$ cat src/rtl/fp_add_seq.sv
// fp_add_seq: multi-cycle floating-point adder/subtractor with start/busy/done handshake,
// guard bits during align/add, truncating normalisation and IEEE-style special values.
module fp_add_seq #(
    parameter int EXP_W = 4,
    parameter int MAN_W = 3,
    parameter int GRD_W = 2
) (
    input  logic                   clk,
    input  logic                   clr,
    input  logic                   start,
    input  logic                   op_sub,
    input  logic [EXP_W+MAN_W:0]   a,
    input  logic [EXP_W+MAN_W:0]   b,
    output logic                   busy,
    output logic                   done,
    output logic [EXP_W+MAN_W:0]   result,
    output logic                   flag_zero,
    output logic                   flag_ovf,
    output logic                   flag_unf,
    output logic                   flag_nan
);
    localparam int W  = 1 + EXP_W + MAN_W;
    localparam int MW = MAN_W + GRD_W + 2;
    localparam logic [EXP_W-1:0] EMAX = '1;
    localparam logic [W-1:0] QNAN = {1'b0, EMAX, MAN_W'(1) << (MAN_W - 1)};

    typedef enum logic [2:0] {IDLE, LOAD, ALIGN, ADD, NORM, DONE} state_t;

    state_t           r_state;
    logic [W-1:0]     r_a, r_b;
    logic             r_sub, r_spec, r_sg, r_sl;
    logic [EXP_W-1:0] r_e, r_diff;
    logic [MW-1:0]    r_mg, r_ml;

    logic             w_sa, w_sb, w_swap;
    logic [EXP_W-1:0] w_ea, w_eb, w_einc, w_edec;
    logic [MAN_W-1:0] w_fa, w_fb;
    logic             w_a_nan, w_b_nan, w_a_inf, w_b_inf, w_a_zero, w_b_zero;

    assign w_sa     = r_a[W-1];
    assign w_sb     = r_b[W-1] ^ r_sub;
    assign w_ea     = r_a[W-2:MAN_W];
    assign w_eb     = r_b[W-2:MAN_W];
    assign w_fa     = r_a[MAN_W-1:0];
    assign w_fb     = r_b[MAN_W-1:0];
    assign w_a_nan  = (w_ea == EMAX) && (w_fa != '0);
    assign w_b_nan  = (w_eb == EMAX) && (w_fb != '0);
    assign w_a_inf  = (w_ea == EMAX) && (w_fa == '0);
    assign w_b_inf  = (w_eb == EMAX) && (w_fb == '0);
    assign w_a_zero = (w_ea == '0);
    assign w_b_zero = (w_eb == '0);
    assign w_swap   = r_b[W-2:0] > r_a[W-2:0];
    assign w_einc   = r_e + EXP_W'(1);
    assign w_edec   = r_e - EXP_W'(1);

    assign busy = (r_state != IDLE);
    assign done = (r_state == DONE);

    always_ff @(posedge clk) begin
        if (clr) begin
            r_state   <= IDLE;
            r_a       <= '0;
            r_b       <= '0;
            r_sub     <= 1'b0;
            r_spec    <= 1'b0;
            r_sg      <= 1'b0;
            r_sl      <= 1'b0;
            r_e       <= '0;
            r_diff    <= '0;
            r_mg      <= '0;
            r_ml      <= '0;
            result    <= '0;
            flag_zero <= 1'b0;
            flag_ovf  <= 1'b0;
            flag_unf  <= 1'b0;
            flag_nan  <= 1'b0;
        end else begin
            case (r_state)
                IDLE: if (start) begin
                    r_a       <= a;
                    r_b       <= b;
                    r_sub     <= op_sub;
                    flag_zero <= 1'b0;
                    flag_ovf  <= 1'b0;
                    flag_unf  <= 1'b0;
                    flag_nan  <= 1'b0;
                    r_state   <= LOAD;
                end
                LOAD: begin
                    // special results are final here but leave via ALIGN to keep a fixed 2-edge latency
                    r_state <= ALIGN;
                    r_spec  <= 1'b1;
                    if (w_a_nan || w_b_nan || (w_a_inf && w_b_inf && (w_sa != w_sb))) begin
                        result   <= QNAN;
                        flag_nan <= 1'b1;
                    end else if (w_a_inf) begin
                        result <= {w_sa, EMAX, MAN_W'(0)};
                    end else if (w_b_inf) begin
                        result <= {w_sb, EMAX, MAN_W'(0)};
                    end else if (w_a_zero && w_b_zero) begin
                        result    <= '0;
                        flag_zero <= 1'b1;
                    end else if (w_a_zero) begin
                        result <= {w_sb, r_b[W-2:0]};
                    end else if (w_b_zero) begin
                        result <= r_a;
                    end else begin
                        r_spec <= 1'b0;
                        r_sg   <= w_swap ? w_sb : w_sa;
                        r_sl   <= w_swap ? w_sa : w_sb;
                        r_e    <= w_swap ? w_eb : w_ea;
                        r_diff <= w_swap ? w_eb - w_ea : w_ea - w_eb;
                        r_mg   <= {2'b01, w_swap ? w_fb : w_fa, {GRD_W{1'b0}}};
                        r_ml   <= {2'b01, w_swap ? w_fa : w_fb, {GRD_W{1'b0}}};
                    end
                end
                ALIGN: begin
                    r_ml    <= r_ml >> r_diff;
                    r_state <= r_spec ? DONE : ADD;
                end
                ADD: begin
                    r_mg    <= (r_sg == r_sl) ? r_mg + r_ml : r_mg - r_ml;
                    r_state <= NORM;
                end
                NORM: begin
                    if (r_mg == '0) begin
                        result    <= '0;
                        flag_zero <= 1'b1;
                        r_state   <= DONE;
                    end else if (r_mg[MW-1]) begin
                        r_mg <= r_mg >> 1;
                        r_e  <= w_einc;
                        if (w_einc == EMAX) begin
                            result   <= {r_sg, EMAX, MAN_W'(0)};
                            flag_ovf <= 1'b1;
                            r_state  <= DONE;
                        end
                    end else if (!r_mg[MW-2]) begin
                        r_mg <= r_mg << 1;
                        r_e  <= w_edec;
                        if (w_edec == '0) begin
                            result    <= '0;
                            flag_unf  <= 1'b1;
                            flag_zero <= 1'b1;
                            r_state   <= DONE;
                        end
                    end else begin
                        result  <= {r_sg, r_e, r_mg[MW-3 -: MAN_W]};
                        r_state <= DONE;
                    end
                end
                DONE:    r_state <= IDLE;
                default: r_state <= IDLE;
            endcase
        end
    end
endmodule

$ cat config.mk
export PLATFORM = ihp-sg13g2
export DESIGN_NAME = fp_add_seq
export DESIGN_NICKNAME = d
export VERILOG_FILES = /design/src/rtl/fp_add_seq.sv
export SDC_FILE = /design/constraint.sdc
export NUM_CORES = 1
export LEC_CHECK = 0
export ABC_AREA = 0
export BUFFER_PORTS_ARGS = -buffer_cell sg13g2_buf_2
export CAP_MARGIN = 20
export CORE_MARGIN = 25
export CORE_UTILIZATION = 25
export DETAILED_ROUTE_END_ITERATION = 8
export PLACE_DENSITY = 0.36
export SLEW_MARGIN = 20
export SYNTH_ARGS = -nofsm -noshare
export SYNTH_HDL_FRONTEND = slang
export SYNTH_SLANG_ARGS = --single-unit
$ cat constraint.sdc
create_clock -name clk -period 2.1 [get_ports clk]
set_input_delay 0.21 -clock clk [delete_from_list [all_inputs] [get_ports clk]]
set_output_delay 0.21 -clock clk [all_outputs]
set_load 0.02 [all_outputs]
Yosys cells after proc, flatten, opt, wreduce, memory -nomap -nowiden --
Cells that the tools add are included.
Storage, ports and cells: register bits after elaboration 57, latch bits 0, bits in writable memories 0, memory bits (read-only) 0, word-level logic and storage cells 179, memories kept 0
Operators by class: add/subtract/negate cells 6, $mul 0, div/mod/pow operators 0, magnitude comparators 1, eq/ne operators 32, shift operators 1, mux-type cells 78, bitwise gates (word level) 7, reductions and logical operators 37
Operators by type and width (count):
- two-way mux 7 bit | 14
- two-way mux 8 bit | 11
- two-way mux 4 bit | 11
- inequality test 2 bit (second input constant) | 15
- two-way mux 3 bit | 9
- AND reduction 9 bit | 3
- two-way mux 1 bit | 22
- one-hot mux 7 bit (3 select lines) | 1
- one-hot mux 8 bit (2 select lines) | 1
- one-hot mux 3 bit (5 select lines) | 1
- nonzero test 3 bit | 5
- one-hot mux 7 bit (2 select lines) | 1
- AND reduction 7 bit | 2
- equality test 4 bit (second input constant) | 3
- zero test 4 bit | 3
- two-way mux 6 bit | 2
- inequality test 3 bit (second input constant) | 4
- zero test 3 bit | 3
- one-hot mux 4 bit (2 select lines) | 1
- AND reduction 8 bit | 1
- nonzero test 2 bit | 4
- subtractor 4 bit | 2
- adder 7 bit | 1
- > comparator 7 bit | 1
- other kinds (24) | 41

Longest topological paths before layout --
Gate-level depths: netlist (run 1).
word-level depth 9, mapped depth 13, gate-level depth less buffers 10

Least setup slack after synthesis (run 1) --
OpenSTA, ideal clock, no wires.
kind register to register, start point register r_sg, end point register r_mg[6], library setup time 0.127 ns, arrival 1.676 ns, path slack 0.297 ns, stages on the path, launching flop included 14, path buffers 3, period minus slack after synthesis 1.803 ns, path through dfrbpq_1 -> buf_8 -> xor2_1 -> buf_8 -> mux2_1 -> o21ai_1 -> a221oi_1 -> and2_1 -> buf_8 -> nand2b_1 -> mux2_1 -> nor4_2 -> a21oi_1 -> nand3b_1
On the way: cells in the longest elaborated chain, start to end 3
RTL lines:
- from (decl) | line 31 | logic r_sub, r_spec, r_sg, r_sl;
- from (signal assigned) | line 109 | r_sg <= w_swap ? w_sb : w_sa;
- equality test 1 bit | line 122 | r_mg <= (r_sg == r_sl) ? r_mg + r_ml : r_mg - r_ml;
- two-way mux 7 bit | line 122
- one-hot mux 7 bit (3 select lines) | line 78 | case (r_state)
- to (signal assigned) | line 122
- to (signal assigned) | line 131 | r_mg <= r_mg >> 1;
- to (signal assigned) | line 139 | r_mg <= r_mg << 1;
- to (decl) | line 33 | logic [MW-1:0] r_mg, r_ml;
Every way passes these cells. A chain may end at the register's enable or synchronous reset.

Final worst setup path (run 1) --
start point register r_sg, end point register r_mg[5]
Same word-level chain as after synthesis.

==> impl_metrics.env, run 1 <==
export IMPL_crit_start="r_sg"
export IMPL_crit_end="r_mg[5]"
export IMPL_yosys_warnings=1
export IMPL_p_sw_uw=858
export IMPL_path_class="reg2reg"
export IMPL_wl_per_cell_um=27.3
export IMPL_ys_flop_type="dfrbpq_1"
export IMPL_ant_nets=0
export IMPL_die_x_um=229
export IMPL_swShare_pct=22.4
export IMPL_core_rowCount=47
export IMPL_finalInstanceArea_mm2=0.00940
export IMPL_peakVddDrop_mv=5.48
export IMPL_finalHoldViolations=0
export IMPL_cts_tree="done"
export IMPL_fin_tns_setup_ns=0
export IMPL_ys_seq_area_share_pct=34.8
export IMPL_antenna_found_initial=0
export IMPL_power_density_mw_per_mm2=407
export IMPL_grt_pass1_vias=4484
export IMPL_die_area_mm2=0.0526
export IMPL_taps=0
export IMPL_insertedDiodeCount=0
export IMPL_r2r_slack_ns=0.18
export IMPL_crit_arrival_ns=2.09
export IMPL_clk_pin_slew_worst_paths_ns=0.03
export IMPL_min_from="b[0]"
export IMPL_grt_max_degree=17
export IMPL_worst_pin_slew_ns=0.378
export IMPL_p_seq_share_pct=42.6
export IMPL_viasPerCell=6.00
export IMPL_place_hpwl_mm=16.1
export IMPL_initial_utilization_pct=25.3
export IMPL_cts_buffers=17
export IMPL_instances_no_fill=720
export IMPL_synth_most_common_cell="nand2_1"
export IMPL_synthCells=613
export IMPL_critPathMaxStageDelay_ns=0.24
export IMPL_dp_cells=695
export IMPL_slew_viol_final=0
export IMPL_synth_area_leaders="dfrbpq_1, a21oi_1, nand2_1"
export IMPL_power_mw=3.82
export IMPL_track_usage_pct=5.20
export IMPL_drt_iter0_markers=145
export IMPL_num_vias=4323
export IMPL_avgSynthCellArea_um2=13.1
export IMPL_portBuffers=33
export IMPL_place_gp_congestion=0.475
export IMPL_fp_coreArea_mm2=0.0317
export IMPL_dpl_cell_area_mm2=0.00860
export IMPL_drv_fanout=1
export IMPL_p_int_mw=2.96
export IMPL_grt_pass1_wl_mm=30.5
export IMPL_slew_headroom_pct=84.9
export IMPL_clk_latency_ns=0.30
export IMPL_cap_violations=0
export IMPL_reg2reg_from="r_sg"
export IMPL_cts_num_sinks=57
export IMPL_cts_buffer_depth=2
export IMPL_violations="max-fanout violations"
export IMPL_ctsHtreeMaxLevel=4
export IMPL_skew_ns=0.00772
export IMPL_synth_top_area_share_pct=34.8
export IMPL_wirelength_mm=19.7
export IMPL_ios=34
export IMPL_crit_slowest_cell="dfrbpq_1"
export IMPL_post_route_period_util_pct=91.6
export IMPL_synth_area_mm2=0.00804
export IMPL_yosysTopAreaCell="dfrbpq_1"
export IMPL_drc=0
export IMPL_rsz0062_at_grt="no"
export IMPL_pwr_share_comb_pct=15.8
export IMPL_path_max_fanout=6
export IMPL_netlist_cell_type_count=32
export IMPL_r2r_cells=11
export IMPL_nets=735
export IMPL_clockPowerShare_pct=41.6
export IMPL_cp_end_kind="register"
export IMPL_ctsHoldBuffers=0
export IMPL_start_kind="register"
export IMPL_final_util_pct=29.6
export IMPL_die_h_um=229
export IMPL_hp_class="in2reg"
export IMPL_status="finished, violations left"
export IMPL_dr_pass1_iters=4
export IMPL_syn2layout_area_growth_pct=17.0
export IMPL_yosys_top_cells_count="nand2_1, a21oi_1, dfrbpq_1"
export IMPL_clock_root_buffer="buf_8"
export IMPL_fmax_ghz=0.520
export IMPL_r2r_end="r_mg[5]"
export IMPL_synth_seq_cells=57
export IMPL_grt_overflow_total=0
export IMPL_leakagePower_nw=1430
export IMPL_setup_viol=0
export IMPL_fillers=2205
export IMPL_fin_crit_ns=1.92
export IMPL_final_layout_size_suffix_gt1_share_pct=8.06
export IMPL_crit_required_ns=2.27
export IMPL_path_cells="xnor2_1 > buf_1 > nor3_1 > nor4_1 > a21oi_1 > nor3_1 > o21ai_1 > a221oi_1 > xor2_1 > a21oi_1 > o21ai_1"
-- layout make-up --
class	instances	area (µm²)	area share [%]
multi-input combinational	470	4570	48.6
sequential	57	2790	29.7
clock buffer	17	749	7.97
timing repair buffer	91	726	7.72
tie	57	414	4.40
inverter	21	116	1.24
clock inverter	7	38.1	0.405
-- power by group through the flow --
stage               registers, mW  logic, mW  clock network, mW
floorplan                    1.61      0.469                  0
global placement             1.64      0.610                  0
detailed placement           1.64      0.609                  0
CTS                          1.63      0.612               1.63
global route                 1.64      0.680               1.69
finish                       1.63      0.603               1.59
-- cells in the final DEF (no fill, tap or decap), drive strengths merged, types with 2 or more instances in the layout --
master,count
nand2,81
a221oi,15
nor2b,14
tiehi,57
a21o,2
xor2,7
inv,28
o21ai,50
and3,2
nand3b,5
a22oi,20
and2,11
nand3,14
nand4,7
nor3,37
or2,6
buf,108
dfrbpq,57
mux2,21
xnor2,14
a21oi,64
nand2b,22
nor2,56
nor4,17
and4,3
-- state kept, by name, summed over array words and instances, names as in the netlist --
| register | flops |
|---|---|
| r_mg | 7 |
| r_sl | 1 |
| result | 8 |
| r_diff | 4 |
| r_spec | 1 |
| r_ml | 7 |
| r_a | 8 |
| r_sub | 1 |
| r_e | 4 |
| r_sg | 1 |
| flag_zero | 1 |
| r_state | 3 |
| r_b | 8 |
| flag_unf | 1 |
| flag_ovf | 1 |
| flag_nan | 1 |
-- per-stage QoR --
| step | hold slack [ns] | worst slack, ns |
|---|---|---|
| 3_3_place_gp | 0.296 | 0.189 |
| 5_1_grt | 0.0468 | 0.0142 |
| 2_1_floorplan | 0.285 | 0.297 |
| 6_report | 0.0801 | 0.177 |
| 4_1_cts | 0.0457 | 0.170 |
| 3_5_place_dp | 0.298 | 0.161 |
-- how the worst min path moves through the flow --
stage	end	slack (ns)	depth (start not counted)
5_1_grt	r_b[3]	0.05	3
3_5_place_dp	r_b[7]	0.30	2
3_3_place_gp	result[3]	0.30	2
4_1_cts	r_b[1]	0.05	3
6_report	r_b[0]	0.08	3
2_1_floorplan	r_b[7]	0.29	2
-- worst max-delay path, delay by kind of cell (launching register included) --
kind	cells	cell delay, ns
flops	1	0.24
buf+inv	1	0.20
compound gates	5	0.58
simple gates	3	0.40
xor+xnor	2	0.37
-- what timing repair did --
action                                 CTS  global route
endpoints found under the hold margin    0             0
setup endpoints to repair                0             1
setup buffers                            0             1
resized for setup                        0             1
-- layer usage --
layer   routed length, µm  GRT usage, %
Metal2              10600          12.7
Metal3               8680          8.42
Metal4                359         0.126
Metal5                 30             0
-- cells by family after synthesis --
logic type / synth area share (%)
AND/OR/NAND/NOR: 29.7
AO/OA/AOI/OAI: 18.6
buffers and inverters: 8.35
flip-flops: 34.8
XOR/XNOR: 3.79
multiplexers: 4.74
other: 0.0903
No activity file was read; power rests on OpenSTA's default activity.
==> run 2: changes to the inputs <==
--- a/config.mk
+++ b/config.mk
@@ -8,7 +8,7 @@
 export ABC_AREA = 0
 export BUFFER_PORTS_ARGS = -buffer_cell sg13g2_buf_2
 export CAP_MARGIN = 20
-export CORE_MARGIN = 25
+export CORE_MARGIN = 22
 export CORE_UTILIZATION = 25
 export DETAILED_ROUTE_END_ITERATION = 8
 export PLACE_DENSITY = 0.36
==> run 2 against run 1 <==
The flow still finishes with violations (max-fanout violations). Routed wire length is 1.4% higher. Critical endpoint is now r_mg[6]. Sequential share of layout area fell by 0.26 points. Critical path type unchanged. Power up 0.28%. Worst hold slack better by 0.0011 ns. Highest routed layer is now Metal4. Non-clock buffer count is 11 higher. Setup slack improved by 0.027 ns. Critical path depth unchanged.
==> impl_metrics.env, run 2 (same netlist as run 1, synthesis figures left out) <==
export IMPL_drt_iter0_markers=195
export IMPL_metal4_usage_pct=0
export IMPL_metal4_length_um=578
export IMPL_ant_nets=0
export IMPL_track_usage_pct=5.39
export IMPL_leakagePower_nw=1420
export IMPL_wl_metal3_mm=9.09
export IMPL_skew_ns=0.00734
export IMPL_place_ws_ns=0.125
export IMPL_fillers=2239
export IMPL_wirelength_mm=20.0
export IMPL_setup_viol=0
export IMPL_post_route_period_util_pct=90.3
export IMPL_cts_buffer_depth=2
export IMPL_clk_pin_slew_worst_paths_ns=0.03
export IMPL_most_common_layout_cells="nand2_1, a21oi_1, buf_1, dfrbpq_1, tiehi"
export IMPL_viasPerCell=6.15
export IMPL_wl_per_cell_um=27.3
export IMPL_timing_hold_ws_ns=0.0811
export IMPL_drv_fanout=1
export IMPL_crit_arrival_ns=2.07
export IMPL_ios=34
export IMPL_insertedDiodeCount=0
export IMPL_cts_buffers=17
export IMPL_instances_no_fill=731
export IMPL_antenna_found_initial=0
export IMPL_r2r_cells=11
export IMPL_grt_pass1_wl_mm=30.8
export IMPL_power_mw=3.83
export IMPL_crit_required_ns=2.27
export IMPL_slew_viol_final=0
export IMPL_syn2layout_area_growth_pct=18.0
export IMPL_ctsHoldBuffers=0
export IMPL_grt_pass1_vias=4596
export IMPL_busiest_layer="Metal2"
export IMPL_drc=0
export IMPL_cts_num_sinks=57
export IMPL_hp_class="in2reg"
export IMPL_fin_crit_ns=1.90
export IMPL_dr_pass1_iters=5
export IMPL_die_h_um=223
export IMPL_power_density_mw_per_mm2=404
export IMPL_place_hpwl_mm=16.0
export IMPL_grtUsagemetal2_pct=13.3
export IMPL_initial_utilization_pct=25.3
export IMPL_peakVddDrop_mv=5.18
export IMPL_taps=0
export IMPL_cts_tree="done"
export IMPL_grt_util_metal3_pct=8.76
export IMPL_slew_headroom_pct=87.3
export IMPL_grt_max_degree=17
export IMPL_path_max_fanout=6
export IMPL_start_kind="register"
export IMPL_clk_latency_ns=0.30
export IMPL_cap_violations=0
export IMPL_dp_cells=702
export IMPL_dpl_cell_area_mm2=0.00866
export IMPL_fp_coreArea_mm2=0.0318
export IMPL_ctsHtreeMaxLevel=4
export IMPL_num_vias=4498
export IMPL_finalInstanceArea_mm2=0.00949
export IMPL_place_gp_congestion=0.495
export IMPL_violations="max-fanout violations"
export IMPL_die_area_mm2=0.0499
export IMPL_final_util_pct=29.8
export IMPL_fin_tns_setup_ns=0
export IMPL_holdPathStages=3
export IMPL_die_x_um=223
export IMPL_grt_overflow_total=0
export IMPL_finalHoldViolations=0
export IMPL_cp_end_kind="register"
export IMPL_status="finished, violations left"
export IMPL_worst_slack_ns=0.204
export IMPL_core_rowCount=47
export IMPL_rsz0062_at_grt="no"
export IMPL_nets=746
export IMPL_reg_top3="r_a (8), r_b (8), result (8)"
export IMPL_final_common_cell="nand2_1"
export IMPL_fmax_ghz=0.527
export IMPL_portBuffers=33
export IMPL_clock_root_buffer="buf_8"
export IMPL_worst_pin_slew_ns=0.318
export IMPL_metal2_length_mm=10.3
export IMPL_final_layout_size_suffix_gt1_share_pct=8.21
export IMPL_path_class="reg2reg"
## run 2: cell types whose count changed in the layout (fill, tap and decap cells not counted)
cell,previous run,this run
inv_1,27,26
and2_1,10,11
inv_2,1,2
and2_2,1,0
buf_2,36,38
buf_1,55,64
## run 2: timing repair
item,4_1_cts,5_1_grt
setup endpoints to repair,0,2
gates resized for setup,0,1
setup buffers,0,5
## run 2: worst max-delay path, cell delays in order (launching register included)
cell      delay, ns
dfrbpq_1       0.25
xor2_1         0.16
buf_2          0.13
mux2_1         0.11
a21oi_1        0.09
a221oi_1       0.19
and2_1         0.17
nand2b_1       0.15
mux2_1         0.20
nor4_2         0.18
a21oi_1        0.06
nand3b_1       0.10
## run 2: path summary, 6_finish.rpt
| path | startpoint | endpoint | slack, ns |
|---|---|---|---|
| worst min-delay path | a[3] | r_a[3] | 0.08 |
| worst min register to register | result[6] | result[6] | 0.30 |
| worst max-delay path | r_sg | r_mg[6] | 0.20 |
| worst max register to register | r_sg | r_mg[6] | 0.20 |
## run 2: cell type report
type / count / area (µm²) / area share (%)
Sequential cell: 57 / 2790 / 29.4
Clock inverter: 7 / 38.1 / 0.402
Tie cell: 57 / 414 / 4.36
Multi-Input combinational cell: 470 / 4570 / 48.1
Clock buffer: 17 / 749 / 7.90
Timing Repair Buffer: 102 / 809 / 8.53
Inverter: 21 / 118 / 1.24
## run 2: routing by layer
layer | share of wire, % | vias up
Metal5 | 0 | -
Metal4 | 2.9 | 0
Metal3 | 46 | 103
Metal2 | 52 | 2059
Metal1 | - | 2336
## run 2: where the power goes
group | total, mW | internal, mW | switching (mW)
Sequential | 1.63 | 1.57 | 0.0671
Combinational | 0.605 | 0.251 | 0.354
Clock | 1.59 | 1.15 | 0.445
==> run 3: changes to the inputs <==
--- a/config.mk
+++ b/config.mk
@@ -8,10 +8,11 @@
 export ABC_AREA = 0
 export BUFFER_PORTS_ARGS = -buffer_cell sg13g2_buf_2
 export CAP_MARGIN = 20
-export CORE_MARGIN = 22
+export CORE_MARGIN = 30
 export CORE_UTILIZATION = 25
 export DETAILED_ROUTE_END_ITERATION = 8
 export PLACE_DENSITY = 0.36
+export SETUP_SLACK_MARGIN = 0.5
 export SLEW_MARGIN = 20
 export SYNTH_ARGS = -nofsm -noshare
 export SYNTH_HDL_FRONTEND = slang
==> run 3 against run 2 <==
Sequential share of layout area down 1.1 points. Clock power is essentially flat. Final cell count grew 2.9%. Power rose by 2.7%. The flow still finishes with violations (max-fanout violations). Worst hold slack worse by 0.0059 ns. Cell area grew 4.6%. Register-to-register slack gained 0.09 ns. Sequential power hardly changed. Clock skew rose by 0.0048 ns. Core utilization is 1.4 points higher. Largest power group unchanged. Via count grew 3.3%. Non-clock buffer count up 21.
==> impl_metrics.env, run 3 (same netlist as run 1, synthesis figures left out) <==
export IMPL_status="finished, violations left"
export IMPL_violations="max-fanout violations"
export IMPL_crit_required_ns=2.28
export IMPL_initial_utilization_pct=25.3
export IMPL_finalInstanceArea_mm2=0.00992
export IMPL_ios=34
export IMPL_fin_tns_setup_ns=0
export IMPL_slew_headroom_pct=87.0
export IMPL_grt_max_degree=17
export IMPL_drc=0
export IMPL_slew_viol_final=0
export IMPL_grt_overflow_total=0
export IMPL_grt_pass1_vias=4724
export IMPL_cts_buffer_depth=2
export IMPL_die_area_mm2=0.0573
export IMPL_dpl_cell_area_mm2=0.00862
export IMPL_cts_buffers=17
export IMPL_final_common_cell="nand2_1"
export IMPL_crit_buf_inv=3
export IMPL_track_usage_pct=4.84
export IMPL_worst_pin_slew_ns=0.326
export IMPL_place_ws_ns=0.140
export IMPL_final_layout_size_suffix_gt1_share_pct=17.0
export IMPL_viasPerCell=6.18
export IMPL_fin_crit_ns=1.80
export IMPL_nets=767
export IMPL_reg_top3="r_a (8), r_b (8), result (8)"
export IMPL_path_cells="xor2_1 > buf_2 > mux2_1 > a21oi_2 > a221oi_1 > and2_2 > buf_1 > nor4_1 > a221oi_1 > buf_1 > xnor2_1 > o21ai_1 > o21ai_1"
export IMPL_cap_violations=0
export IMPL_cp_end_kind="register"
export IMPL_peakVddDrop_mv=6.61
export IMPL_post_route_period_util_pct=85.8
export IMPL_grt_pass1_wl_mm=31.6
export IMPL_core_rowCount=47
export IMPL_path_class="reg2reg"
export IMPL_wirelength_mm=20.7
export IMPL_drt_iter0_markers=180
export IMPL_rsz0062_at_grt="yes"
export IMPL_wl_per_cell_um=27.5
export IMPL_clock_root_buffer="buf_8"
export IMPL_fp_coreArea_mm2=0.0318
export IMPL_power_density_mw_per_mm2=397
export IMPL_leakagePower_nw=1410
export IMPL_fmax_ghz=0.555
export IMPL_portBuffers=33
export IMPL_crit_family="compound AO/OA/AOI/OAI gates"
export IMPL_place_hpwl_mm=16.2
export IMPL_metal4_length_um=475
export IMPL_antenna_found_initial=0
export IMPL_skew_ns=0.0122
export IMPL_ctsHtreeMaxLevel=4
export IMPL_cts_num_sinks=57
export IMPL_die_h_um=239
export IMPL_die_x_um=239
export IMPL_start_kind="register"
export IMPL_drv_fanout=1
export IMPL_insertedDiodeCount=0
export IMPL_metal2_length_mm=11.2
export IMPL_place_gp_congestion=0.491
export IMPL_ant_nets=0
export IMPL_num_vias=4647
export IMPL_syn2layout_area_growth_pct=23.4
export IMPL_cts_tree="done"
export IMPL_clk_pin_slew_worst_paths_ns=0.03
export IMPL_dr_pass1_iters=4
export IMPL_clk_latency_ns=0.31
export IMPL_hp_class="in2reg"
export IMPL_most_common_layout_cells="nand2_1, buf_1, a21oi_1, tiehi, buf_2"
export IMPL_crit_arrival_ns=1.98
export IMPL_worst_slack_ns=0.298
export IMPL_taps=0
export IMPL_path_max_fanout=5
export IMPL_crit_slowest_cell="dfrbpq_2"
export IMPL_setup_viol=0
export IMPL_wl_metal3_mm=9.02
export IMPL_finalHoldViolations=0
export IMPL_critPathMaxStageDelay_ns=0.20
[run 3: power by group]
| part | switching, mW | internal [mW] | total (mW) |
|---|---|---|---|
| Combinational | 0.390 | 0.320 | 0.710 |
| Clock | 0.443 | 1.15 | 1.59 |
| Sequential | 0.0630 | 1.57 | 1.63 |
[run 3: worst paths after layout]
path	end	cells after the start	slack [ns]	start
worst max-delay path	r_mg[5]	13	0.30	r_sl
worst min-delay path	r_b[3]	3	0.08	b[3]
worst max register to register	r_mg[5]	13	0.30	r_sl
worst min register to register	result[3]	2	0.30	result[3]
[run 3: repair_timing]
action                                  CTS  global route
setup buffers                            20            13
gates resized for setup                  34            40
hold buffers                              0             0
cloned                                    0             0
endpoints found under the setup margin   31            31
pin swaps                                15            23
[run 3: area by class of cell]
type                       instances  area, µm²
multi-input combinational        470       4740
tie                               57        414
clock inverter                     7       38.1
inverter                          21        120
sequential                        57       2810
clock buffer                      17        749
fill                            2187      21900
timing repair buffer             123       1040
[run 3: per-layer routing]
layer | track usage, % | vias to the layer above | part of all wire, %
Metal5 | 0 | - | 0
Metal4 | 0.00752 | 0 | 2.3
Metal3 | 7.67 | 86 | 44
Metal2 | 12.1 | 2187 | 54
Metal1 | - | 2374 | -
[run 3: per-stage QoR]
step / util, % / instances / hold WS (ns) / total power, mW
2_1_floorplan: - / 669 / 0.285 / 2.08
3_3_place_gp: 27.1 / 695 / 0.291 / 2.25
3_5_place_dp: 27.1 / 695 / 0.294 / 2.25
4_1_cts: 30.4 / 739 / 0.0523 / 3.91
5_1_grt: 31.2 / 752 / 0.0294 / 4.11
6_report: 31.2 / 752 / 0.0753 / 3.94
[run 3: worst reg2reg max path: stages, from the launching register on]
cell	delay, ns
dfrbpq_2	0.20
xor2_1	0.14
buf_2	0.11
mux2_1	0.18
a21oi_2	0.09
a221oi_1	0.12
and2_2	0.13
buf_1	0.08
nor4_1	0.17
a221oi_1	0.10
buf_1	0.10
xnor2_1	0.09
o21ai_1	0.10
o21ai_1	0.05
